**src/rtl/hex_sched_pkg.sv**
```systemverilog
// Shared encodings for the HEX bank scheduler: FSM states, BCD nibble width, owner ids.
// Latency: n/a (constants and a constant-foldable helper only).
// Backpressure: n/a.
package hex_sched_pkg;

  localparam int BCD_W = 4;

  localparam logic [1:0] ST_IDLE    = 2'd0;
  localparam logic [1:0] ST_CONVERT = 2'd1;
  localparam logic [1:0] ST_LOAD    = 2'd2;

  localparam logic OWNER_A = 1'b0;
  localparam logic OWNER_B = 1'b1;

  // 10^n as a 64-bit value; used for the saturation threshold.
  function automatic logic [63:0] pow10(input int n);
    logic [63:0] r;
    r = 64'd1;
    for (int i = 0; i < n; i++) begin
      r = r * 64'd10;
    end
    return r;
  endfunction

endpackage

```
**src/rtl/hex_display_sched_if.sv**
```systemverilog
// Request/grant and display bus between the value sources, the scheduler and the decoders.
// Latency: n/a (wires only).
// Backpressure: level requests held by the source until a one-cycle grant pulse returns.
interface hex_display_sched_if
  import hex_sched_pkg::*;
#(
  parameter int NUM_DIGITS = 6,
  parameter int VAL_W      = 20
);
  logic                          req_a;
  logic [VAL_W-1:0]              val_a;
  logic                          req_b;
  logic [VAL_W-1:0]              val_b;
  logic                          grant_a;
  logic                          grant_b;
  logic [BCD_W*NUM_DIGITS-1:0]   digits;
  logic [NUM_DIGITS-1:0]         blank;
  logic                          owner;
  logic                          busy;
  logic                          ovf;

  modport master (
    output req_a, val_a, req_b, val_b,
    input  grant_a, grant_b, digits, blank, owner, busy, ovf
  );

  modport slave (
    input  req_a, val_a, req_b, val_b,
    output grant_a, grant_b, digits, blank, owner, busy, ovf
  );
endinterface

```
**src/rtl/bin2bcd_seq.sv**
```systemverilog
// Serial double-dabble binary-to-BCD converter, one add-3-then-shift step per cycle, MSB first.
// Latency: VAL_W cycles after start; done is high in the cycle whose closing edge performs the last step.
// Backpressure: none; a start restarts the conversion and discards any value in flight.
module bin2bcd_seq
  import hex_sched_pkg::*;
#(
  parameter int NUM_DIGITS = 6,
  parameter int VAL_W      = 20
) (
  input  logic                        clock,
  input  logic                        reset,
  input  logic                        start,
  input  logic [VAL_W-1:0]            bin,
  output logic                        done,
  output logic [BCD_W*NUM_DIGITS-1:0] bcd,
  output logic                        ovf
);
  localparam int BCD_TOT = BCD_W * NUM_DIGITS;
  localparam int CNT_W   = $clog2(VAL_W + 1);

  logic [VAL_W-1:0]   sh_q, sh_d;
  logic [BCD_TOT-1:0] bcd_q, bcd_d;
  logic [CNT_W-1:0]   cnt_q, cnt_d;
  logic               ovf_q, ovf_d;
  logic [BCD_TOT-1:0] adj;

  // Add 3 to every nibble that is 5 or more before the shift.
  always_comb begin
    for (int i = 0; i < NUM_DIGITS; i++) begin
      adj[i*BCD_W +: BCD_W] = (bcd_q[i*BCD_W +: BCD_W] >= 4'd5) ?
                              bcd_q[i*BCD_W +: BCD_W] + 4'd3 :
                              bcd_q[i*BCD_W +: BCD_W];
    end
  end

  // Load on start, otherwise shift one binary bit into the BCD register per cycle.
  // Digits above NUM_DIGITS are dropped; the latched ovf flag overrides them.
  always_comb begin
    sh_d  = sh_q;
    bcd_d = bcd_q;
    cnt_d = cnt_q;
    ovf_d = ovf_q;
    if (start) begin
      sh_d  = bin;
      bcd_d = '0;
      cnt_d = CNT_W'(VAL_W);
      ovf_d = (64'(bin) >= pow10(NUM_DIGITS));
    end else if (cnt_q != '0) begin
      bcd_d = BCD_TOT'({adj, sh_q[VAL_W-1]});
      sh_d  = {sh_q[VAL_W-2:0], 1'b0};
      cnt_d = cnt_q - CNT_W'(1);
    end
  end

  // Converter state registers.
  always_ff @(posedge clock or posedge reset) begin
    if (reset) begin
      sh_q  <= '0;
      bcd_q <= '0;
      cnt_q <= '0;
      ovf_q <= 1'b0;
    end else begin
      sh_q  <= sh_d;
      bcd_q <= bcd_d;
      cnt_q <= cnt_d;
      ovf_q <= ovf_d;
    end
  end

  assign done = (cnt_q == CNT_W'(1)) && !start;
  assign bcd  = bcd_q;
  assign ovf  = ovf_q;
endmodule

```
**src/rtl/hex_display_sched.sv**
```systemverilog
// Shares the HEX digit bank between score (A) and debug (B) sources; optional HEX_SCHED_BLANK_EN blanks leading zeros.
// Latency: grant at E0, display updated atomically at E(VAL_W+1); busy spans E0..E(VAL_W+1).
// Backpressure: requests wait in IDLE; while hold runs only the current owner may refresh.
module hex_display_sched
  import hex_sched_pkg::*;
#(
  parameter int NUM_DIGITS  = 6,
  parameter int VAL_W       = 20,
  parameter int HOLD_CYCLES = 50_000_000
) (
  input  logic               clock,
  input  logic               reset,
  hex_display_sched_if.slave bus
);
  localparam int                DW          = BCD_W * NUM_DIGITS;
  localparam int                HOLD_W      = $clog2(HOLD_CYCLES + 1);
  localparam logic [HOLD_W-1:0] HOLD_RELOAD = HOLD_W'(HOLD_CYCLES);

  logic [1:0]            state_q, state_d;
  logic [HOLD_W-1:0]     hold_q, hold_d;
  logic                  last_q, last_d;
  logic                  owner_q, owner_d;
  logic                  grant_a_q, grant_a_d;
  logic                  grant_b_q, grant_b_d;
  logic                  busy_q, busy_d;
  logic                  ovf_q, ovf_d;
  logic [DW-1:0]         digits_q, digits_d;
  logic [NUM_DIGITS-1:0] blank_q, blank_d;

  logic                  elig_a, elig_b, pick_a, pick_b;
  logic                  conv_start, conv_done, conv_ovf;
  logic [VAL_W-1:0]      conv_bin;
  logic [DW-1:0]         conv_bcd, shown;
  logic [NUM_DIGITS-1:0] shown_blank;
`ifdef HEX_SCHED_BLANK_EN
  logic                  lead;
`endif

  // Eligibility is gated by the hold window; ties go to the source not granted last.
  always_comb begin
    elig_a     = bus.req_a && ((hold_q == '0) || (owner_q == OWNER_A));
    elig_b     = bus.req_b && ((hold_q == '0) || (owner_q == OWNER_B));
    pick_a     = elig_a && (!elig_b || (last_q == OWNER_B));
    pick_b     = elig_b && !pick_a;
    conv_start = (state_q == ST_IDLE) && (pick_a || pick_b);
    conv_bin   = pick_b ? bus.val_b : bus.val_a;
  end

  bin2bcd_seq #(
    .NUM_DIGITS (NUM_DIGITS),
    .VAL_W      (VAL_W)
  ) u_conv (
    .clock (clock),
    .reset (reset),
    .start (conv_start),
    .bin   (conv_bin),
    .done  (conv_done),
    .bcd   (conv_bcd),
    .ovf   (conv_ovf)
  );

  // Display image (saturated to all nines on overflow) and its blank mask.
  always_comb begin
    shown       = conv_ovf ? {NUM_DIGITS{4'h9}} : conv_bcd;
    shown_blank = '0;
`ifdef HEX_SCHED_BLANK_EN
    lead = 1'b1;
    for (int i = NUM_DIGITS - 1; i >= 1; i--) begin
      lead           = lead && (shown[i*BCD_W +: BCD_W] == 4'd0);
      shown_blank[i] = lead;
    end
`endif
  end

  // Scheduler FSM: grant in IDLE, wait for the converter, publish everything in LOAD.
  always_comb begin
    state_d   = state_q;
    hold_d    = (hold_q != '0) ? hold_q - HOLD_W'(1) : hold_q;
    last_d    = last_q;
    owner_d   = owner_q;
    grant_a_d = 1'b0;
    grant_b_d = 1'b0;
    busy_d    = busy_q;
    ovf_d     = ovf_q;
    digits_d  = digits_q;
    blank_d   = blank_q;
    case (state_q)
      ST_IDLE: begin
        if (conv_start) begin
          grant_a_d = pick_a;
          grant_b_d = pick_b;
          last_d    = pick_b ? OWNER_B : OWNER_A;
          busy_d    = 1'b1;
          state_d   = ST_CONVERT;
        end
      end
      ST_CONVERT: begin
        if (conv_done) state_d = ST_LOAD;
      end
      ST_LOAD: begin
        digits_d = shown;
        blank_d  = shown_blank;
        ovf_d    = conv_ovf;
        owner_d  = last_q;
        hold_d   = HOLD_RELOAD;
        busy_d   = 1'b0;
        state_d  = ST_IDLE;
      end
      default: state_d = ST_IDLE;
    endcase
  end

  // Scheduler registers; reset discards any conversion in flight.
  always_ff @(posedge clock or posedge reset) begin
    if (reset) begin
      state_q   <= ST_IDLE;
      hold_q    <= '0;
      last_q    <= OWNER_B;
      owner_q   <= OWNER_A;
      grant_a_q <= 1'b0;
      grant_b_q <= 1'b0;
      busy_q    <= 1'b0;
      ovf_q     <= 1'b0;
      digits_q  <= '0;
      blank_q   <= '1;
    end else begin
      state_q   <= state_d;
      hold_q    <= hold_d;
      last_q    <= last_d;
      owner_q   <= owner_d;
      grant_a_q <= grant_a_d;
      grant_b_q <= grant_b_d;
      busy_q    <= busy_d;
      ovf_q     <= ovf_d;
      digits_q  <= digits_d;
      blank_q   <= blank_d;
    end
  end

  assign bus.grant_a = grant_a_q;
  assign bus.grant_b = grant_b_q;
  assign bus.digits  = digits_q;
  assign bus.blank   = blank_q;
  assign bus.owner   = owner_q;
  assign bus.busy    = busy_q;
  assign bus.ovf     = ovf_q;
endmodule

```
**src/flat_wrapper.sv**
```systemverilog
// flat-port wrapper written by rule: the top's interface ports become plain ports
module hex_display_sched_flat import hex_sched_pkg::*;
#(
  parameter int NUM_DIGITS  = 6,
  parameter int VAL_W       = 20,
  parameter int HOLD_CYCLES = 50_000_000
)
  (clock, reset, bus_req_a, bus_val_a, bus_req_b, bus_val_b, bus_grant_a, bus_grant_b, bus_digits, bus_blank, bus_owner, bus_busy, bus_ovf);
  hex_display_sched_if #(.NUM_DIGITS(NUM_DIGITS), .VAL_W(VAL_W)) bus_i ();
  input  logic clock;
  input  logic reset;
  input wire logic [$bits(bus_i.req_a)-1:0] bus_req_a;
  input wire logic [$bits(bus_i.val_a)-1:0] bus_val_a;
  input wire logic [$bits(bus_i.req_b)-1:0] bus_req_b;
  input wire logic [$bits(bus_i.val_b)-1:0] bus_val_b;
  output wire logic [$bits(bus_i.grant_a)-1:0] bus_grant_a;
  output wire logic [$bits(bus_i.grant_b)-1:0] bus_grant_b;
  output wire logic [$bits(bus_i.digits)-1:0] bus_digits;
  output wire logic [$bits(bus_i.blank)-1:0] bus_blank;
  output wire logic [$bits(bus_i.owner)-1:0] bus_owner;
  output wire logic [$bits(bus_i.busy)-1:0] bus_busy;
  output wire logic [$bits(bus_i.ovf)-1:0] bus_ovf;
  assign bus_i.req_a = bus_req_a;
  assign bus_i.val_a = bus_val_a;
  assign bus_i.req_b = bus_req_b;
  assign bus_i.val_b = bus_val_b;
  assign bus_grant_a = bus_i.grant_a;
  assign bus_grant_b = bus_i.grant_b;
  assign bus_digits = bus_i.digits;
  assign bus_blank = bus_i.blank;
  assign bus_owner = bus_i.owner;
  assign bus_busy = bus_i.busy;
  assign bus_ovf = bus_i.ovf;
  hex_display_sched #(.NUM_DIGITS(NUM_DIGITS), .VAL_W(VAL_W), .HOLD_CYCLES(HOLD_CYCLES)) u_core (.clock(clock), .reset(reset), .bus(bus_i));
endmodule
```
**config.mk**
```make
export PLATFORM = ihp-sg13g2
export DESIGN_NAME = hex_display_sched_flat
export DESIGN_NICKNAME = d
export VERILOG_FILES = /design/src/rtl/hex_sched_pkg.sv /design/src/rtl/hex_display_sched_if.sv /design/src/rtl/bin2bcd_seq.sv /design/src/rtl/hex_display_sched.sv /design/src/flat_wrapper.sv
export SDC_FILE = /design/constraint.sdc
export NUM_CORES = 1
export LEC_CHECK = 0
export ABC_AREA = 1
export ABC_CLOCK_PERIOD_IN_PS = 4550
export BUFFER_PORTS_ARGS = -buffer_cell sg13g2_buf_1
export CORE_ASPECT_RATIO = 0.9
export CORE_UTILIZATION = 45
export CTS_CLUSTER_DIAMETER = 100
export CTS_CLUSTER_SIZE = 8
export DETAILED_ROUTE_END_ITERATION = 10
export PLACE_DENSITY = 0.66
export SETUP_SLACK_MARGIN = 0.05
export SLEW_MARGIN = 20
export SYNTH_ARGS = -nofsm -noshare
export SYNTH_HDL_FRONTEND = slang
export SYNTH_SLANG_ARGS = --single-unit
export TNS_END_PERCENT = 30
```
**constraint.sdc**
```tcl
create_clock -name clock -period 4.55 [get_ports clock]
set_input_delay 0.91 -clock clock [delete_from_list [all_inputs] [get_ports clock]]
set_output_delay 0.91 -clock clock [all_outputs]
set_load 0.01 [all_outputs]
```
==> qor.yml, run 1 <==
outcome: "complete, but fails checks"
violations: "fanout limit"
avgViaCountPerCell: 6.15
fp.dieW_um: 190
grt_max_degree: 17
dr.pass1.iters: 4
dp_worst_setup_slack_ns: 1.60
clkLatencyLatePin_ns: 0.30
start_util: 0.461
num_rows: 36
skew_ns: 0.0116
die-area_mm2: 0.0330
ys.flop_type: "dfrbpq_1"
fp.coreArea_mm2: 0.0210
worst_pin_slew_ns: 0.548
n_tap_cell: 0
dp_hpwl_um: 13500
synth_top_cell_area_share: 0.552
r2r_cells: 17
finalSetupTns_ns: 0
drt_wl_total_um: 17300
clkSlewWorstSetupHoldPaths_ns: 0.03
dp.cells: 695
cts_tree: "built"
antenna_left: 0
critPathLaunch: "u_core.hold_q[0]"
synth_most_common_cell: "dfrbpq_1"
required_ns: 4.73
nets: 758
portBuffers: 78
drive_above_1_share: 0.0587
setup_viol: 0
ys_types: 31
r2r_slack_ns: 1.56
place_congestion: 0.545
power.density_mw_per_mm2: 311
grt_antenna_before_repair: 0
fmax_mhz: 335
startpoint_type: "register"
end_kind: "register"
ctsLongestPathBuffers: 2
yosysWarnings: 1
hold_class: "register to register"
rsz0062_at_grt: "no"
vias: 4396
hold_violations: 0
critical_path_class: "register to register"
netlist_instances: 596
r2r-start: "u_core.hold_q[0]"
hold_ws_ns: 0.286
avgRoutedWirePerCell_um: 24.2
crit_arrival_ns: 3.17
grt_first_pass_wirelength_um: 29000
syn-cell-area_mm2: 0.00968
postCtsHoldBufs: 0
worst_slack_ns: 1.56
clock-sinks: 109
fill_cells: 1193
syn-mean-instance-area_um2: 16.2
period_share: 0.657
synth_common_cells: "dfrbpq_1, inv_1, o21ai_1"
io_pins: 79
synth.net_count: 640
peakVddDrop_v: 0.00420
synthTopCellsByArea: "dfrbpq_1, o21ai_1, a21oi_1"
period_needed_ns: 2.99
h-tree-depth: 4
design_area_mm2: 0.0111
layout.cells.non_filler: 715
grt_overflow: 0
root_buffer: "buf_8"
reg2reg_to: "u_core.u_conv.ovf"
max_slew_margin: 0.781
numCtsBuffers: 17
n_antenna_cell: 0
dpl_cell_area_mm2: 0.0103
yosysSeqAreaShare: 0.552
grt_pass1_vias: 4601
grt_usage: 0.0742
drc: 0
maxSlewViolCount: 0
drv_fanout: 1
crit_end: "u_core.u_conv.ovf"
cp_max_fo: 8
synth.largest_area_cell: "dfrbpq_1"
cap_violations: 0
die_y_um: 174
syn_to_final_growth_pct: 14.3
post_cts_resized: 0
ys_ff_latch: 109
p_leak_uw: 0.677
cts_setup_buffers: 0
drt-initial-drc-count: 257
-- final cells by class --
| cell class | count | area (um^2) | area share |
|---|---|---|---|
| clock buffers | 17 | 749 | 0.0678 |
| clock inverters | 3 | 16.3 | 0.00148 |
| inverters | 75 | 415 | 0.0376 |
| multi-input cells | 377 | 3560 | 0.322 |
| flip-flops and latches | 109 | 5340 | 0.483 |
| repair buffers | 134 | 973 | 0.0880 |
-- worst min-delay path by stage --
stage	start	cells past startpoint	to	slack [ns]
after floorplan	u_core.hold_q[5]	1	u_core.hold_q[5]	0.26
after global placement	u_core.hold_q[5]	1	u_core.hold_q[5]	0.27
after detailed placement	u_core.bus.digits[18]	2	u_core.bus.digits[18]	0.28
after CTS	u_core.bus.digits[10]	2	u_core.bus.digits[10]	0.29
after global routing	u_core.hold_q[25]	2	u_core.hold_q[25]	0.30
final	u_core.bus.digits[10]	2	u_core.bus.digits[10]	0.29
-- per-stage QoR --
| step | power (uW) | utilization |
|---|---|---|
| detailed placement | 2660 | 0.491 |
| finish | 3430 | 0.527 |
| global placement | 2620 | 0.491 |
| global route | 3630 | 0.527 |
| floorplan | 2450 | - |
| CTS | 3460 | 0.527 |
-- per-layer routing --
layer   global-route usage  part of all wire  vias up  routed length, um
Metal5                   0                 0        -                  0
Metal4             0.00175             0.027        0                467
Metal3               0.119              0.46      115               7890
Metal2               0.182              0.52     1966               8980
Metal1                   -                 -     2315                  -
-- power breakdown --
group          switching, uW  internal (uW)
Sequential               133           1760
Clock                    264            528
Combinational            436            307
Total                    834           2600
-- placed cells by master (no fill, tap or decap), types with 2 or more instances in the layout --
cell	synthesis	routed
o21ai_1	62	62
nor2_2	3	3
a21o_1	8	8
dfrbpq_1	109	109
a221oi_1	16	16
nand2b_2	5	5
buf_16	0	16
nor2b_1	2	2
nor4_1	2	2
mux2_1	2	2
inv_1	73	76
nand3_1	24	24
nand2b_1	23	23
xnor2_1	11	11
a21oi_1	51	51
nand2_2	11	11
nor2_1	52	52
nor3_2	2	2
buf_1	21	134
nor3_1	16	16
xor2_1	3	3
a21oi_2	2	2
a22oi_1	20	20
nand4_1	3	3
nand2_1	57	57
-- sequential cells by signal (all words and copies together) (netlist names), 2 cells and up --
name	count
u_core.u_conv.sh_q	20
u_core.bus.digits	24
u_core.state_q	2
u_core.u_conv.bcd	24
u_core.hold_q	26
u_core.u_conv.cnt_q	5
-- kinds of logic after synthesis --
kind of cell / synth area share
compound gates: 0.166
xor+xnor: 0.0210
mux: 0.00375
simple gates: 0.177
buf+inv: 0.0801
flops: 0.552
-- critical path: stages, from the launching register on --
cell	delay, ns
dfrbpq_1	0.21
nor2_2	0.10
nand2_2	0.09
nor3_2	0.16
nand4_1	0.21
nor3_2	0.19
nand4_1	0.51
nand2_2	0.09
nand2_2	0.09
a21oi_2	0.11
buf_1	0.20
buf_1	0.21
buf_1	0.15
buf_1	0.17
o21ai_1	0.10
nor4_1	0.16
nand2_1	0.09
nand2_2	0.03
No activity file was read; power rests on OpenSTA's default activity.
==> run 2, diff against run 1 <==
Settings changed: ABC_CLOCK_PERIOD_IN_PS 4550 to 2900.
Clock period 4.55 ns to 2.9 ns, I/O delays scaled along.
==> run 2 against run 1 <==
  * The flow still finishes with violations (fanout limit)
  * Critical path depth grew 2
  * Sequential share of layout area shrank 0.087 points
  * Clock power grew 56%
  * Fmax grew 19%
  * Total power grew 57%
  * Routed wire length shrank 3.0%
  * Non-clock buffer count grew 1
  * Clock skew shrank 0.0074 ns
  * Register-to-register slack lost 1.2 ns
  * Flip-flop and latch count is the same
  * Cell area grew 0.18%
  * Critical endpoint is now u_core.u_conv.sh_q[11]
  * Largest cell class unchanged
==> qor.yml, run 2 (same netlist as run 1, synthesis figures left out) <==
outcome: "complete, but fails checks"
violations: "fanout limit"
required_ns: 3.08
grt_usage: 0.0713
period_needed_ns: 2.51
num_rows: 36
drive_above_1_share: 0.0642
power.density_mw_per_mm2: 487
drv_fanout: 1
final_common_cell: "buf_1"
fp.coreArea_mm2: 0.0210
hold_violations: 0
numCtsBuffers: 17
path_delay_family: "simple AND/OR/NAND/NOR gates"
n_tap_cell: 0
h-tree-depth: 4
die-area_mm2: 0.0330
io_pins: 79
peakVddDrop_v: 0.00909
root_buffer: "buf_8"
grt_overflow: 0
clkLatencyLatePin_ns: 0.30
ctsLongestPathBuffers: 2
critPathLaunch: "u_core.hold_q[0]"
worst_pin_slew_ns: 0.313
end_kind: "register"
cp_max_fo: 7
p_leak_uw: 0.675
power_uw: 5390
drt-initial-drc-count: 231
dp_worst_setup_slack_ns: 0.404
clock-sinks: 109
top_register: "u_core.hold_q"
max_slew_margin: 0.875
syn_to_final_growth_pct: 14.5
rsz0062_at_grt: "no"
max_stage_delay_ns: 0.21
largest_reg_flops: 26
fp.dieW_um: 190
setup_viol: 0
dp_hpwl_um: 13300
start_util: 0.461
skew_ns: 0.00418
period_share: 0.864
portBuffers: 78
hold_class: "register to register"
avgRoutedWirePerCell_um: 23.5
grt_antenna_before_repair: 0
grt_pass1_vias: 4580
cap_violations: 0
maxSlewViolCount: 0
drt_wl_total_um: 16800
cpMaxStageDelayCell: "dfrbpq_1"
n_antenna_cell: 0
hold_start: "u_core.bus.digits[17]"
die_y_um: 174
place_congestion: 0.545
nets: 759
critical_path_class: "register to register"
fill_cells: 1201
avgViaCountPerCell: 6.03
startpoint_type: "register"
grt_max_degree: 17
final_cell_mix: "buf_1, dfrbpq_1, inv_1"
crit_arrival_ns: 2.69
antenna_left: 0
finalSetupTns_ns: 0
dr.pass1.iters: 4
cts_tree: "built"
clkSlewWorstSetupHoldPaths_ns: 0.03
drc: 0
path_cells: "nor2_2 -> nand2_2 -> nor3_2 -> nand4_1 -> buf_2 -> nor3_2 -> nand4_1 -> buf_1 -> nand2_2 -> nand2_2 -> nand2_1 -> nand2_1 -> inv_4 -> buf_1 -> buf_4 -> buf_1 -> a21oi_1 -> a21oi_1 -> a21o_1"
post_cts_resized: 0
vias: 4314
grt_first_pass_wirelength_um: 28100
r2r-start: "u_core.hold_q[0]"
crit_buf_inv: 6
worst_slack_ns: 0.394
fmax_mhz: 399
-- run 2: cell types whose count changed in the layout (fill, tap and decap cells not counted), sizes merged --
cell,before,now
buf,151,152
-- run 2: per-layer routing --
metal / wire, um / vias to the layer above / track usage
Metal1: - / 2314 / -
Metal2: 8910 / 1938 / 0.173
Metal3: 7680 / 62 / 0.118
Metal4: 217 / 0 / 0
Metal5: 0 / - / 0
-- run 2: timing repair --
action	in CTS	in global routing
setup endpoints to repair	0	1
hold buffers	0	0
setup buffers	0	2
-- run 2: final timing paths --
kind,to,slack [ns],depth (start not counted)
setup / recovery,u_core.u_conv.sh_q[11],0.39,19
hold / removal,u_core.bus.digits[17],0.29,2
setup reg to reg,u_core.u_conv.sh_q[11],0.39,19
hold reg to reg,u_core.bus.digits[17],0.29,2
max in group asynchronous,u_core.u_conv.sh_q[1],1.60,5
min in group asynchronous,u_core.hold_q[5],0.56,2
-- run 2: cell type report --
class,count,area [um^2],share of cell area
clock inverters,3,16.3,0.00147
inverters,75,415,0.0375
flip-flops and latches,109,5340,0.482
multi-input cells,377,3560,0.322
repair buffers,135,992,0.0896
clock buffers,17,749,0.0677
-- run 2: power breakdown --
group / switching, uW / internal [uW]
clock network: 414 / 829
logic: 686 / 484
registers: 210 / 2770
-- run 2: worst min-delay path: stages, from the launching register on --
cell and delay (ns):
dfrbpq_1 0.18, nand2_1 0.04, o21ai_1 0.04
-- run 2: metrics by stage --
stage / hold slack, ns / util / instances / instance area, um^2
3_3_place_gp: 0.276 / 0.491 / 694 / 10300
6_report: 0.287 / 0.528 / 716 / 11100
2_1_floorplan: 0.259 / - / 596 / 9680
5_1_grt: 0.304 / 0.528 / 716 / 11100
4_1_cts: 0.291 / 0.527 / 714 / 11100
3_5_place_dp: 0.282 / 0.491 / 694 / 10300
==> run 3, diff against run 2 <==
Settings changed: CTS_BUF_LIST from default to sg13g2_buf_8.
==> run 3 against run 2 <==
  * The run still ends with fanout limit unresolved
  * Core utilization fell by 1.7 points
  * Via count is 1.1% higher
  * Combinational power is essentially flat
  * First-iteration DRC count rose by 18%
  * Clock-buffer cell count stayed put
  * Sequential share of layout area is 1.6 points higher
  * Fmax is 0.14% higher
  * Register-to-register slack hardly changed
  * Non-clock buffer count unchanged
  * Final cell count did not move
  * Global-route usage is essentially flat
  * Hold slack gained 0.00097 ns
  * Largest cell class unchanged
  * Largest power group unchanged
  * Highest routed layer is now Metal5
==> qor.yml, run 3 (same netlist as run 1, synthesis figures left out) <==
outcome: "complete, but fails checks"
violations: "fanout limit"
power.share.sequential: 0.605
top_register: "u_core.hold_q"
internal_power_uw: 3680
power_uw: 4920
fp.dieW_um: 190
setup_viol: 0
dr.pass1.iters: 4
dp_hpwl_um: 13300
postCtsHoldBufs: 0
finalSetupTns_ns: 0
n_antenna_cell: 0
hold_violations: 0
dp_worst_setup_slack_ns: 0.404
worst_slack_ns: 0.397
drv_fanout: 1
p_sw_uw: 1240
nets: 759
h-tree-depth: 4
period_needed_ns: 2.50
hold_class: "register to register"
numCtsBuffers: 17
grt_most_used_layer: "Metal2"
crit_arrival_ns: 2.62
avgViaCountPerCell: 6.09
die_y_um: 174
cts_tree: "built"
drc: 0
root_buffer: "buf_8"
period_share: 0.863
power.density_mw_per_mm2: 459
switching_share: 0.253
metal2_usage: 0.174
place_congestion: 0.545
start_util: 0.461
cp_max_fo: 7
hold_ws_ns: 0.287
dr_wl_metal4_um: 328
rsz0062_at_grt: "no"
drt_wl_total_um: 16800
skew_ns: 0.00647
fmax_mhz: 400
avgRoutedWirePerCell_um: 23.5
critical_path_class: "register to register"
clock-sinks: 109
startpoint_type: "register"
drt-initial-drc-count: 273
grt_first_pass_wirelength_um: 28200
grt_antenna_before_repair: 0
antenna_left: 0
die-area_mm2: 0.0330
grt_overflow: 0
io_pins: 79
max_slew_margin: 0.873
final_util: 0.512
r2r_slack_ns: 0.40
clkLatencyLatePin_ns: 0.23
drive_above_1_share: 0.0642
num_rows: 36
dr_wl_metal3_um: 7660
final_cell_mix: "buf_1, dfrbpq_1, inv_1"
wl_metal2_um: 8800
ctsLongestPathBuffers: 2
comb_power_share: 0.237
clkSlewWorstSetupHoldPaths_ns: 0.03
use_metal3: 0.117
use_metal4: 0
maxSlewViolCount: 0
required_ns: 3.01
grt_pass1_vias: 4571
final_common_cell: "buf_1"
cap_violations: 0
portBuffers: 78
largest_reg_flops: 26
clkPwrFrac: 0.158
syn_to_final_growth_pct: 10.9
p_leak_uw: 0.686
peakVddDrop_v: 0.00423
worst_pin_slew_ns: 0.318
fp.coreArea_mm2: 0.0210
end_kind: "register"
n_tap_cell: 0
vias: 4363
grt_max_degree: 17
grt_usage: 0.0714
run 3: cell count changes in the layout (fill, tap and decap cells not counted):
cell    previous run  this run
buf_16            16         0
buf_8              1        17
run 3: per-stage QoR:
stage	std cells	instance area [um^2]
after CTS	714	10700
after global placement	694	10300
after floorplan	596	9680
after detailed placement	694	10300
after global routing	716	10700
final	716	10700
run 3: timing repair:
action	in CTS	in global routing
resized for setup	0	0
endpoints found under the setup margin	0	1
setup buffers	0	2
run 3: power by group through the flow:
stage               combinational [uW]  clock [uW]  sequential (uW)
finish                            1170         780             2980
global route                      1340         846             3020
CTS                               1180         796             2980
detailed placement                1180           0             2990
global placement                  1130           0             2980
floorplan                          857           0             2980
run 3: layout make-up:
class	instances	area [um^2]
clock inverters	3	16.3
multi-input cells	377	3560
flip-flops and latches	109	5340
clock buffers	17	401
repair buffers	135	992
inverters	75	415
fillers	1227	10200
run 3: worst paths after layout:
path / start / endpoint / cells past startpoint
hold reg to reg: u_core.bus.digits[17] / u_core.bus.digits[17] / 2
min in group asynchronous: reset / u_core.hold_q[5] / 2
hold / removal: u_core.bus.digits[17] / u_core.bus.digits[17] / 2
setup reg to reg: u_core.hold_q[0] / u_core.u_conv.sh_q[12] / 19
max in group asynchronous: reset / u_core.u_conv.sh_q[1] / 5
setup / recovery: u_core.hold_q[0] / u_core.u_conv.sh_q[12] / 19
run 3: metal layers:
| metal | vias to the layer above | part of all wire |
|---|---|---|
| Metal1 | 2315 | - |
| Metal3 | 71 | 0.46 |
| Metal2 | 1973 | 0.52 |
| Metal5 | - | 0.0024 |
| Metal4 | 4 | 0.019 |
run 3: critical path, cell delays in order (launching register included):
cell and delay [ns]:
dfrbpq_1 0.21, nor2_2 0.10, nand2_2 0.08, nor3_2 0.16, nand4_1 0.14, buf_2 0.11, nor3_2 0.14, nand4_1 0.14
buf_1 0.15, nand2_2 0.05, nand2_2 0.06, nand2_1 0.08, nand2_1 0.20, inv_4 0.07, buf_1 0.17, buf_4 0.16
buf_1 0.14, a21oi_1 0.06, a21oi_1 0.09, a21o_1 0.09
